## config.mk

```make
export PLATFORM = ihp-sg13g2
export DESIGN_NAME = li_expander
export DESIGN_NICKNAME = d
export VERILOG_FILES = /design/src/rtl/li_expander.sv
export SDC_FILE = /design/constraint.sdc
export NUM_CORES = 1
export LEC_CHECK = 0
export ABC_CLOCK_PERIOD_IN_PS = 1500
export BUFFER_PORTS_ARGS = -buffer_cell sg13g2_buf_2
export CELL_PAD_IN_SITES_DETAIL_PLACEMENT = 1
export CELL_PAD_IN_SITES_GLOBAL_PLACEMENT = 2
export CORE_MARGIN = 22
export CORE_UTILIZATION = 36
export CTS_CLUSTER_DIAMETER = 120
export DETAILED_ROUTE_END_ITERATION = 8
export GPL_TIMING_DRIVEN = 1
export HOLD_SLACK_MARGIN = 0.05
export PLACE_DENSITY = 0.81
export SETUP_SLACK_MARGIN = 0.2
export SYNTH_ARGS = -nofsm -noshare
export SYNTH_HDL_FRONTEND = slang
export SYNTH_SLANG_ARGS = --single-unit
export TNS_END_PERCENT = 50
```

## constraint.sdc

```tcl
create_clock -name clk -period 1.5 [get_ports clk]
set_input_delay 0.3 -clock clk [delete_from_list [all_inputs] [get_ports clk]]
set_output_delay 0.3 -clock clk [all_outputs]
set_load 0.005 [all_outputs]
```

## src/rtl/li_expander.sv

```systemverilog
// Constant-load sequence generator: turns a 32-bit value plus destination
// register into the shortest addiu / ori / lui(+ori) MIPS instruction stream.
module li_expander #(
  parameter bit          USE_ADDIU = 1'b1,
  parameter int unsigned CNT_W     = 16
) (
  input  logic             clk,
  input  logic             reset,
  input  logic             in_valid,
  output logic             in_ready,
  input  logic [31:0]      in_value,
  input  logic [4:0]       in_rt,
  output logic             out_valid,
  input  logic             out_ready,
  output logic [31:0]      out_instr,
  output logic             out_last,
  output logic             busy,
  output logic [CNT_W-1:0] emit_cnt
);

  typedef enum logic [1:0] {IDLE, EMIT1, EMIT2} state_t;

  state_t            state, state_n;
  logic [31:0]       instr_q, instr_n;
  logic [31:0]       second_q, second_n;
  logic              last_q, last_n;
  logic              full_q, full_n;
  logic [CNT_W-1:0]  cnt_q;

  logic              accept, fire;
  logic              is_sign, is_zero, is_hi;
  logic [31:0]       w_addiu, w_ori0, w_lui, w_orirr;

  assign accept = in_valid && in_ready;
  assign fire   = out_valid && out_ready;

  assign is_sign = USE_ADDIU && ((&in_value[31:15]) || !(|in_value[31:15]));
  assign is_zero = !(|in_value[31:16]);
  assign is_hi   = !(|in_value[15:0]);

  assign w_addiu = {6'b001001, 5'd0,  in_rt, in_value[15:0]};
  assign w_ori0  = {6'b001101, 5'd0,  in_rt, in_value[15:0]};
  assign w_lui   = {6'b001111, 5'd0,  in_rt, in_value[31:16]};
  assign w_orirr = {6'b001101, in_rt, in_rt, in_value[15:0]};

  always_comb begin
    state_n  = state;
    instr_n  = instr_q;
    second_n = second_q;
    last_n   = last_q;
    full_n   = full_q;
    case (state)
      IDLE: begin
        if (accept) begin
          state_n  = EMIT1;
          second_n = w_orirr;
          full_n   = 1'b0;
          last_n   = 1'b1;
          if (is_sign) begin
            instr_n = w_addiu;
          end else if (is_zero) begin
            instr_n = w_ori0;
          end else if (is_hi) begin
            instr_n = w_lui;
          end else begin
            instr_n = w_lui;
            last_n  = 1'b0;
            full_n  = 1'b1;
          end
        end
      end
      EMIT1: begin
        if (out_ready) begin
          if (full_q) begin
            state_n = EMIT2;
            instr_n = second_q;
            last_n  = 1'b1;
          end else begin
            state_n = IDLE;
            instr_n = '0;
            last_n  = 1'b0;
          end
        end
      end
      EMIT2: begin
        if (out_ready) begin
          state_n = IDLE;
          instr_n = '0;
          last_n  = 1'b0;
        end
      end
      default: begin
        state_n = IDLE;
        instr_n = '0;
        last_n  = 1'b0;
      end
    endcase
  end

  always_ff @(posedge clk) begin
    if (!reset) state <= IDLE;
    else        state <= state_n;
  end

  // Output word and last flag are registered so out_* never depend on in_* or out_ready.
  always_ff @(posedge clk) begin
    if (!reset) begin
      instr_q  <= '0;
      second_q <= '0;
      last_q   <= 1'b0;
      full_q   <= 1'b0;
    end else begin
      instr_q  <= instr_n;
      second_q <= second_n;
      last_q   <= last_n;
      full_q   <= full_n;
    end
  end

  always_ff @(posedge clk) begin
    if (!reset)    cnt_q <= '0;
    else if (fire) cnt_q <= cnt_q + CNT_W'(1);
  end

  assign in_ready  = (state == IDLE);
  assign out_valid = (state != IDLE);
  assign busy      = !in_ready;
  assign out_instr = instr_q;
  assign out_last  = last_q;
  assign emit_cnt  = cnt_q;

endmodule
```

-- Yosys cells after proc, flatten, opt, wreduce, memory -nomap -nowiden
Cells that the tools add are included.
- bits in latches: 0
- bits in writable memories: 0
- output and inout port bits: 52
- memories: 0
- bits in registers: 79
- bits in read-only memories: 0
- multiply operators: 0
- equality and inequality tests: 5
- reduce and logical (&&, ||, !) cells: 13
- bitwise operators: 0
- shift operators: 0
- divide/modulo/power cells: 0
- add/sub/neg operators: 1
- magnitude comparators: 0
- muxes and demuxes: 23
- operator list (kind ; count):
    $mux W32 ; 3
    $pmux W32 S3 ; 1
    $reduce_or A16 Y1 ; 2
    $mux W30 ; 1
    $mux W29 ; 1
    $mux W28 ; 1
    $reduce_and A17 Y1 ; 1
    $reduce_or A17 Y1 ; 1
    $add A16 B1 Y16 const B ; 1
    $mux W1 ; 10
    $mux W2 ; 4
    $pmux W2 S3 ; 1
    $ne A2 B2 Y1 const B ; 2
    $pmux W1 S3 ; 1
    $reduce_and A3 Y1 ; 1
    $eq A2 B1 Y1 const B ; 1
    $eq A2 B2 Y1 const B ; 1
    $logic_and A1 B1 Y1 ; 2
    $logic_not A1 Y1 ; 2
    $logic_not A2 Y1 ; 1
    $ne A2 B1 Y1 const B ; 1
    $reduce_and A2 Y1 ; 1
    $reduce_bool A2 Y1 ; 1
    $logic_or A1 B1 Y1 ; 1

-- Logic depth before layout (Yosys ltp)
Gate-level depths: netlist of run 1.
- depth in word-level cells: 6
- depth in mapped cells: 7
- depth with buffers taken out: 5

-- Worst setup path after synthesis of run 1
OpenSTA, ideal clock, no wires.
- path type: in2reg
- start: in in_value[26]
- end: reg instr_q[10] (netlist: out_instr[10])
- path buffers: 2
- required time: 1373 ps
- setup time: 127 ps
- data arrival time: 1155 ps
- path slack: 218 ps
- stages on the path: 7
- cells stage by stage: nand4_1 -> nor4_1 -> a221oi_1 -> buf_4 -> buf_4 -> a221oi_1 -> a21oi_1
- cells in the longest elaborated chain, start to end: 6
- elaborated cells on any way between the ends: 9
- those cells by class: mux: 4; reduce/logical: 5
- ends and longest elaborated chain (item ; RTL line ; source):
    start, declared ; 11 ; input logic [31:0] in_value,
    $reduce_or A17 Y1 ; 37 ; assign is_sign = USE_ADDIU && ((&in_value[31:15]) || !(|in_value[31:15]));
    $logic_not A1 Y1 ; 37 ;
    $logic_or A1 B1 Y1 ; 37 ;
    $mux W29 * ; 59 ; if (is_sign) begin
    $mux W32 * ; 54 ; if (accept) begin
    $pmux W32 S3 * ; 52 ; case (state)
    end signal, assigned ; 113 ; instr_q <= instr_n;
    end, declared ; 24 ; logic [31:0] instr_q, instr_n;
Every way passes the cells marked *; elsewhere a longest branch is shown, timed or not. The select of a mux whose other input is x is not followed.
A chain may end at the register's enable or synchronous reset.

-- Worst setup path after layout of run 1
- start: reg state[0]
- end: reg cnt_q[15] (netlist: emit_cnt[15])
- cells in the longest elaborated chain, start to end: 2
- ends and longest elaborated chain (item ; RTL line ; source):
    start, declared ; 23 ; state_t state, state_n;
    start signal, assigned ; 102 ; else state <= state_n;
    $reduce_bool A2 Y1 ; 126 ; assign out_valid = (state != IDLE);
    $logic_and A1 B1 Y1 ; 35 ; assign fire = out_valid && out_ready;
    end signal, assigned ; 122 ; else if (fire) cnt_q <= cnt_q + CNT_W'(1);
    end, declared ; 28 ; logic [CNT_W-1:0] cnt_q;
Every way passes these cells.

==> results of run 1 <==
## state kept, by name, summed over array words and instances (netlist names)
| signal | count |
|---|---|
| second_q | 22 |
| emit_cnt | 16 |
| state | 2 |
| out_last | 1 |
| full_q | 1 |
| out_instr | 29 |
## report_power, final
group / switching (W) / internal, W
clock: 0.000542 / 0.000822
combinational: 0.000223 / 0.000202
sequential: 0.0000392 / 0.00269
total: 0.000804 / 0.00371
## layout make-up
class,count,share of cell area
Clock inverter,9,0.00584
Tie cell,73,0.0631
Clock buffer,17,0.0467
Timing Repair Buffer,140,0.152
Inverter,8,0.00584
Multi-Input combinational cell,232,0.311
Sequential cell,71,0.415
## per-layer routing
metal / track usage / routed length (µm) / up-vias
Metal1: - / - / 1616
Metal2: 0.172 / 8390 / 1381
Metal3: 0.109 / 6940 / 40
Metal4: 0 / 165 / 0
Metal5: 0 / 0 / -
## worst max-delay path, cell delays in order, from the launching register on
cell and delay [ns]:
sg13g2_dfrbpq_2 0.21, sg13g2_buf_2 0.09, sg13g2_o21ai_1 0.14, sg13g2_nor4_2 0.23, sg13g2_buf_1 0.12, sg13g2_nand3_1 0.13
sg13g2_or3_1 0.16, sg13g2_a21oi_1 0.07
## timing repair
| item | 4_1_cts | 5_1_grt |
|---|---|---|
| endpoints found under the setup margin | 8 | 21 |
| gates resized for setup | 7 | 9 |
| setup buffers | 5 | 7 |
| pin swaps | 1 | 6 |
## cells in the mapped netlist, drive strengths merged
cell type,number,area share
buf,27,0.035
tiehi,1,0.0011
and3,5,0.010
o21ai,22,0.031
nand2b,1,0.0014
nand3,3,0.0043
nor4,9,0.017
nand4,7,0.012
dfrbpq,71,0.55
tielo,1,0.0011
a221oi,22,0.050
a22oi,3,0.0051
inv,8,0.0068
a21oi,28,0.040
xor2,9,0.021
nor2,30,0.034
or2,3,0.0048
a21o,1,0.0020
nor3,3,0.0043
xnor2,6,0.014
and4,3,0.0071
nand3b,15,0.030
or3,1,0.0020
mux2,24,0.069
nand2,6,0.0068
and2,31,0.044
## worst max path at each step
stage | start | end | slack, ns | cells past startpoint
2_1_floorplan | in_value[26] | out_instr[10] | 0.22 | 7
3_3_place_gp | in_value[24] | out_instr[14] | 0.02 | 8
3_5_place_dp | in_value[24] | out_instr[14] | -0.05 | 8
4_1_cts | state[0] | emit_cnt[9] | 0.20 | 7
5_1_grt | state[0] | emit_cnt[15] | 0.12 | 7
6_report | state[0] | emit_cnt[15] | 0.22 | 7
## cells by family after synthesis
logic type             count (synthesis)  share of synthesized area
AO/OA/AOI/OAI                         76                      0.129
XOR/XNOR                              15                     0.0342
buffers and inverters                 35                     0.0419
flip-flops                            71                      0.546
multiplexers                          24                     0.0687
other                                  2                    0.00228
AND/OR/NAND/NOR                      117                      0.178
## stage by stage
stage / setup slack, ns / util / std cells / setup TNS [ns]
finish: 0.225 / 0.479 / 550 / 0
global route: 0.120 / 0.479 / 550 / 0
CTS: 0.199 / 0.474 / 543 / 0
detailed placement: -0.0491 / 0.445 / 512 / -0.274
global placement: 0.0248 / 0.445 / 512 / 0
floorplan: 0.218 / - / 411 / 0
==> results.md, run 1 <==
Worst hold path:
- For hold timing, the worst endpoint is out_instr[12].
- Counting instances, the worst hold path has a depth of 3.
- In this run the most critical hold path is launched from in_value[12].
- The type of the worst min-delay path is primary input to flop.

Power:
- The overall power after layout is roughly 0.0045 W.
- Across the VDD grid, the largest voltage drop is 7.54 mV.
- The reported leakage power is roughly 560 nW.
- The power density relative to cell area is 538 nW/µm².

Routing:
- Wires add up to 15.5 mm.
- Before antenna repair, the detailed router went through 4 iterations.
- The number of nets with antenna violations after detailed routing is 0.
- The average wire per cell in the routed design is 28.2 µm.
- The detailed-route vias per instance is roughly 5.5.
- The initial DRC count is roughly 130.
- The DRC violations left is 0.
- The number of vias in the routed layout is roughly 3,000.

STA:
- The max-fanout violation count is 1.
- Derived from the worst setup path, the maximum achievable clock frequency is around 0.8 GHz.
- The max-slew violation total from the final report is 0.
- Setup repair after global routing could not meet its margin everywhere.
- The tightest hold path in the finished design has a slack of 0.169 ns.
- The final period demand of the worst path is about 1.3 ns.
- The post-route clock period utilization is 0.850.
- The count of final hold-check violations is 0.
- Clock skew on the completed layout was measured at roughly 0.0035 ns.
- In this run the tightest slew margin relative to its limit is 0.904.
- The slew at the pin closest to its max-slew limit is roughly 0.24 ns.
- Setup violations remaining at the end of the flow were counted as 0.

Clock tree:
- Clock tree synthesis inserted a total of 17 buffers.
- The root buffer cell chosen for the clock tree is sg13g2_buf_4.
- The source-to-sink clock delay at the later pin of the worst-skew pair is approximately 0.34 ns.
- The number of H-tree levels is 4.
- The number of sinks handled by clock tree synthesis is just over 70.
- After clock tree synthesis, the clock-pin slew on the worst setup and hold paths is ~0.030 ns.
- TritonCTS built the clock tree.
- The number of hold-repair buffers added at the cts stage is 0.
- The maximum number of buffers from clock root to sink is 2.

Finish:
- The number of antenna diodes in the final layout is 0.
- The leading cell type in the layout, fill and taps excluded is sg13g2_buf_2.
- With fillers left out, the area of the finished cells amounts to roughly 8400 µm².
- The fill cell instance count of the final layout is between 1,000 and 1,500.
- The area growth from synthesis to layout is 31.8%.
- The final layout contains 584 nets.
- In the final layout, flip-flops and latches occupy 3480 µm².
- The area of the multi-input gates is roughly 2600 µm².
- The library cells used most frequently in the layout, excluding fill and tap cells, are 95 x sg13g2_buf_2, 71 x sg13g2_tiehi, 68 x sg13g2_dfrbpq_1, 39 x sg13g2_buf_1, 31 x sg13g2_and2_1.
- The fraction of layout cells with a size suffix above 1 is 0.233.

Worst setup path:
- The setup slack of the worst register-to-register path is between 0.2 and 0.25 ns.
- The kind of launch point of the worst setup path is a flop.
- The worst reg-to-reg path cell count is 7.
- The category of the critical setup timing path is flop to flop.
- The critical path capture point type is a flop.
- In this run the critical register-to-register path is launched from state[0].
- The biggest fanout along the worst timing path is 5.
- At the worst endpoint, the arrival time is around 1.5 ns.
- The required time of the critical path is between 1.5 and 2 ns.
- The capture point of the worst reg-to-reg path is emit_cnt[15].

Place:
- Input and output buffers added on the ports amount to 90.
- After legalization and detailed placement, the total HPWL measured between 10 and 15 mm.
- At the end of routability-driven placement, the weighted congestion stood at about 0.54.
- Once placement finished, the instance area stood at approximately 7800 µm².

Floorplan:
- The floorplan step set the die height to approximately 180 µm.
- For this design the top-level I/O count stands at 93.
- In this run the standard cell core region covers 17,500 µm².
- The floorplan step defined a die boundary enclosing 31,300 µm².
- The floorplan row count is 35.
- The well tap count is 0.
- The die extent in x is 177 µm.
- The initial core utilization is 0.363.

GRT:
- For this run the aggregate overflow at the end of global routing stands at 0.
- Entering global routing, the biggest net connects 17 pins.
- The number of global-route vias before repair was around 3,400.
- For this run, the total global-route usage over all layers was measured as 0.0682.
- The initial antenna violation count is 0.
- The wire length of the first global-routing pass is 23.4 mm.

Synthesis:
- The count of yosys warnings during synthesis is 1.
- Of the synthesized area, sequential elements account for 0.546.
- The cell area that synthesis handed to floorplanning was roughly 6400 µm².
- The count of mapped cells out of synthesis is 340.
- Synthesis instantiated 32 different standard cells from the library.
- A synthesized cell averages roughly 19 µm².
- After synthesis the netlist holds a flip-flop and latch count of around 70.

Run status:
- The run finished, with violations left.
- The final reports fail on fanout limit.

Job:
- The total of max-cap violations is 0.
No activity file was read; power rests on OpenSTA's default activity.
==> run 2: changes to the inputs <==
--- a/config.mk
+++ b/config.mk
@@ -16,6 +16,7 @@
 export GPL_TIMING_DRIVEN = 1
 export HOLD_SLACK_MARGIN = 0.05
 export PLACE_DENSITY = 0.81
+export REMOVE_ABC_BUFFERS = 1
 export SETUP_SLACK_MARGIN = 0.2
 export SYNTH_ARGS = -nofsm -noshare
 export SYNTH_HDL_FRONTEND = slang
==> results.md, run 2 (synthesis gave the netlist of run 1 again) <==
Worst setup path:
- The kind of launch point of the worst setup path is a flop.
- The biggest fanout along the worst timing path came to 8 (+3).
- The required time of the critical path came to 1.20 ns (-0.51 ns).
- The critical path capture point type is an output pin.
- The category of the critical setup timing path is flop to output pin.
- The arrival time reported for the critical path endpoint is 0.92 ns (-0.57 ns).

Routing:
- The Metal4 wire length is 203 µm (+23%).
- The detailed-routed wire length on Metal3 was 6.86 mm (-1.2%).
- The initial DRC count came to 121 (-3.2%).
- The detailed-routing wirelength on Metal2 is 8.29 mm (-1.2%).
- The number of nets with antenna violations after detailed routing is 0 (unchanged).
- The detailed-route vias per instance was 5.50 (-0.48%).
- The overall routed net length came to 15.4 mm (-0.92%).
- The number of vias in the routed layout is 3,072 (+1.2%).
- The DRC violations left was 0 (unchanged).
- The first-pass iteration count of the detailed router is 4 (unchanged).
- The average wire per cell in the routed design is 27.5 µm (-2.5%).

Finish:
- The count of antenna diodes in the layout is 0 (unchanged).
- The area of the multi-input gates is 2630 µm² (+0.83%).
- The library cell used most frequently in the layout, excluding fill and tap cells, is sg13g2_buf_2.
- The area growth from synthesis to layout is 33.5%.
- The fill cell instance count of the final layout came to 1,250 (+1.9%).
- The fraction of layout cells with a size suffix above 1 came to 0.243 (+0.0106).
- The final core utilization is 0.485 (+0.00611).
- The number of flip-flops in the largest register came to 29 (unchanged).
- Leaving out fill and tap cells, the most frequent cells in the layout are 98 x sg13g2_buf_2, 71 x sg13g2_tiehi, 65 x sg13g2_dfrbpq_1, 45 x sg13g2_buf_1, 31 x sg13g2_and2_1.
- The net count of the finished layout is 593 (+1.5%).
- The area occupied by registers came to 3490 µm² (+0.16%).
- The count of non-filler cells in the finished layout is 559 (+1.6%).

Floorplan:
- The floorplan row count is 35 (unchanged).
- The number of I/O pins is 93 (unchanged).
- The placeable core region was 17,500 µm² (unchanged).
- The floorplan die height came to 177 µm (unchanged).
- The area enclosed by the die boundary is 31,300 µm² (unchanged).
- The die extent in x is 177 µm (unchanged).
- The initial core utilization is 0.363 (unchanged).
- The well tap count is 0 (unchanged).

Power:
- The combinational share of power was 0.095 (about the same).
- The maximum vdd ir drop is 4.82 mV (-36%).
- The reported leakage power is 551 nW (-2.4%).
- The net load switching power is 0.000798 W (-0.71%).
- The power density relative to cell area is 531 nW/µm² (-1.3%).
- The internal cell power is 0.00371 W (+0.10%).
- The clock network power share came to 0.301 (about the same).
- The switching fraction of total power is 0.177 (-0.00118).
- The share of total power in sequential cells is 0.603 (about the same).

Clock tree:
- The clock transition at the registers of the reported paths is 0.03 ns (about the same).
- The source-to-sink clock delay at the later pin of the worst-skew pair was 0.33 ns (about the same).
- Clock tree synthesis selected as its root buffer the cell sg13g2_buf_4.
- The number of hold-repair buffers added at the cts stage is 0 (unchanged).
- The number of H-tree levels is 4 (unchanged).
- The maximum number of buffers from clock root to sink is 2 (unchanged).
- TritonCTS built the clock tree.
- The number of sinks handled by clock tree synthesis was 71 (unchanged).
- The number of CTS-inserted buffers was 17 (unchanged).

Run status:
- The final reports fail on fanout limit.
- The flow ran to the end, but the final reports show violations.

STA:
- The final worst slack is 0.275 ns (+0.0509 ns).
- The relative slew slack came to 0.890 (-0.0148).
- The max-slew violation total from the final report is 0 (unchanged).
- The final setup violation count is 0 (unchanged).
- The slew at the pin closest to its max-slew limit is 0.277 ns (+0.0370 ns).
- The worst clock skew is 0.00489 ns (+0.00143 ns).
- The post-route clock period utilization is 0.816 (-0.0339).
- The count of final hold-check violations was 0 (unchanged).
- The final period demand of the worst path is 1.22 ns (-0.0509 ns).
- The final setup TNS came to 0 ns (unchanged).
- The max-fanout violation count is 1 (unchanged).
- Setup repair after global routing could not meet its margin everywhere.
- The highest achievable clock rate is 0.817 GHz (+4.2%).
- The worst slack on hold paths is 0.171 ns (+0.00164 ns).

Place:
- The placed cell count is 509 (-0.59%).
- The minimum setup slack after placement is -0.0781 ns (-0.0290 ns).
- The placed wire-length estimate after detailed placement came to 12.1 mm (-1.4%).
- The number of port buffers came to 90 (unchanged).
- The last weighted congestion value of the routability-driven placer is 0.527 (-1.6%).

GRT:
- The pin count of the biggest net entering global routing is 17 (unchanged).
- The initial antenna violation count was 0 (unchanged).
- The routing usage on Metal2 is 0.166 (-0.00570).
- The highest-utilization routing layer at the global route stage is Metal2.
- The global-route track usage on Metal4 is 0 (unchanged).
- The number of global-route vias before repair is 3,324 (-1.1%).
- The Metal3 track demand over resource in global routing is 0.107 (-0.00200).
- The wire length of the first global-routing pass was 23.3 mm (-0.34%).
- The global router's overall resource usage is 0.0664 (-0.00181).
- The total global routing overflow is 0 (unchanged).

Worst hold path:
- The type of the worst min-delay path is primary input to flop.

Job:
- The total of max-cap violations is 0 (unchanged).
## run 2: cell count changes in the layout (fill, tap and decap cells not counted), moves of 3 or more
cell,previous run,this run
sg13g2_dfrbpq_1,68,65
sg13g2_buf_1,39,45
sg13g2_buf_2,95,98
sg13g2_dfrbpq_2,3,6
## run 2: final timing paths
path         depth (start not counted)   startpoint  slack, ns           end
max                                  5     state[1]       0.28      in_ready
min                                  3  in_value[1]       0.17  out_instr[1]
max reg2reg                          8  emit_cnt[1]       0.28   emit_cnt[8]
min reg2reg                          1     state[1]       0.28      state[0]
## run 2: power by group through the flow
stage                     Sequential [W]  Clock (W)  Combinational, W
after floorplan                  0.00274          0          0.000190
after global placement           0.00275          0          0.000394
after detailed placement         0.00275          0          0.000398
after CTS                        0.00272    0.00140          0.000414
after global routing             0.00273    0.00148          0.000477
final                            0.00272    0.00136          0.000429
## run 2: final cells by class
cell class / count / share of cell area
flip-flops and latches: 71 / 0.411
clock buffers: 17 / 0.0461
tie cells: 73 / 0.0624
inverters: 8 / 0.00534
repair buffers: 149 / 0.160
multi-input cells: 232 / 0.310
clock inverters: 9 / 0.00577
## run 2: worst max-delay path, cell delays in order (launching register included)
cell and delay [ns]:
sg13g2_dfrbpq_2 0.20, sg13g2_or2_2 0.14, sg13g2_inv_2 0.04, sg13g2_buf_8 0.08
sg13g2_buf_16 0.07, sg13g2_buf_8 0.06
## run 2: per-layer routing
| metal | up-vias | share of wire |
|---|---|---|
| Metal4 | 0 | 0.013 |
| Metal1 | 1638 | - |
| Metal3 | 34 | 0.45 |
| Metal5 | - | 0 |
| Metal2 | 1400 | 0.54 |
## run 2: repair_timing
item,in CTS,in global routing
hold endpoints to repair,0,0
gates resized for setup,8,11
endpoints found under the setup margin,2,23
pin swaps,2,3
setup buffers,4,20
## run 2: stage by stage
| step | power (W) | area, µm² |
|---|---|---|
| after floorplan | 0.00293 | 6660 |
| after global placement | 0.00314 | 7770 |
| after detailed placement | 0.00315 | 7770 |
| after CTS | 0.00454 | 8280 |
| after global routing | 0.00469 | 8500 |
| final | 0.00451 | 8500 |
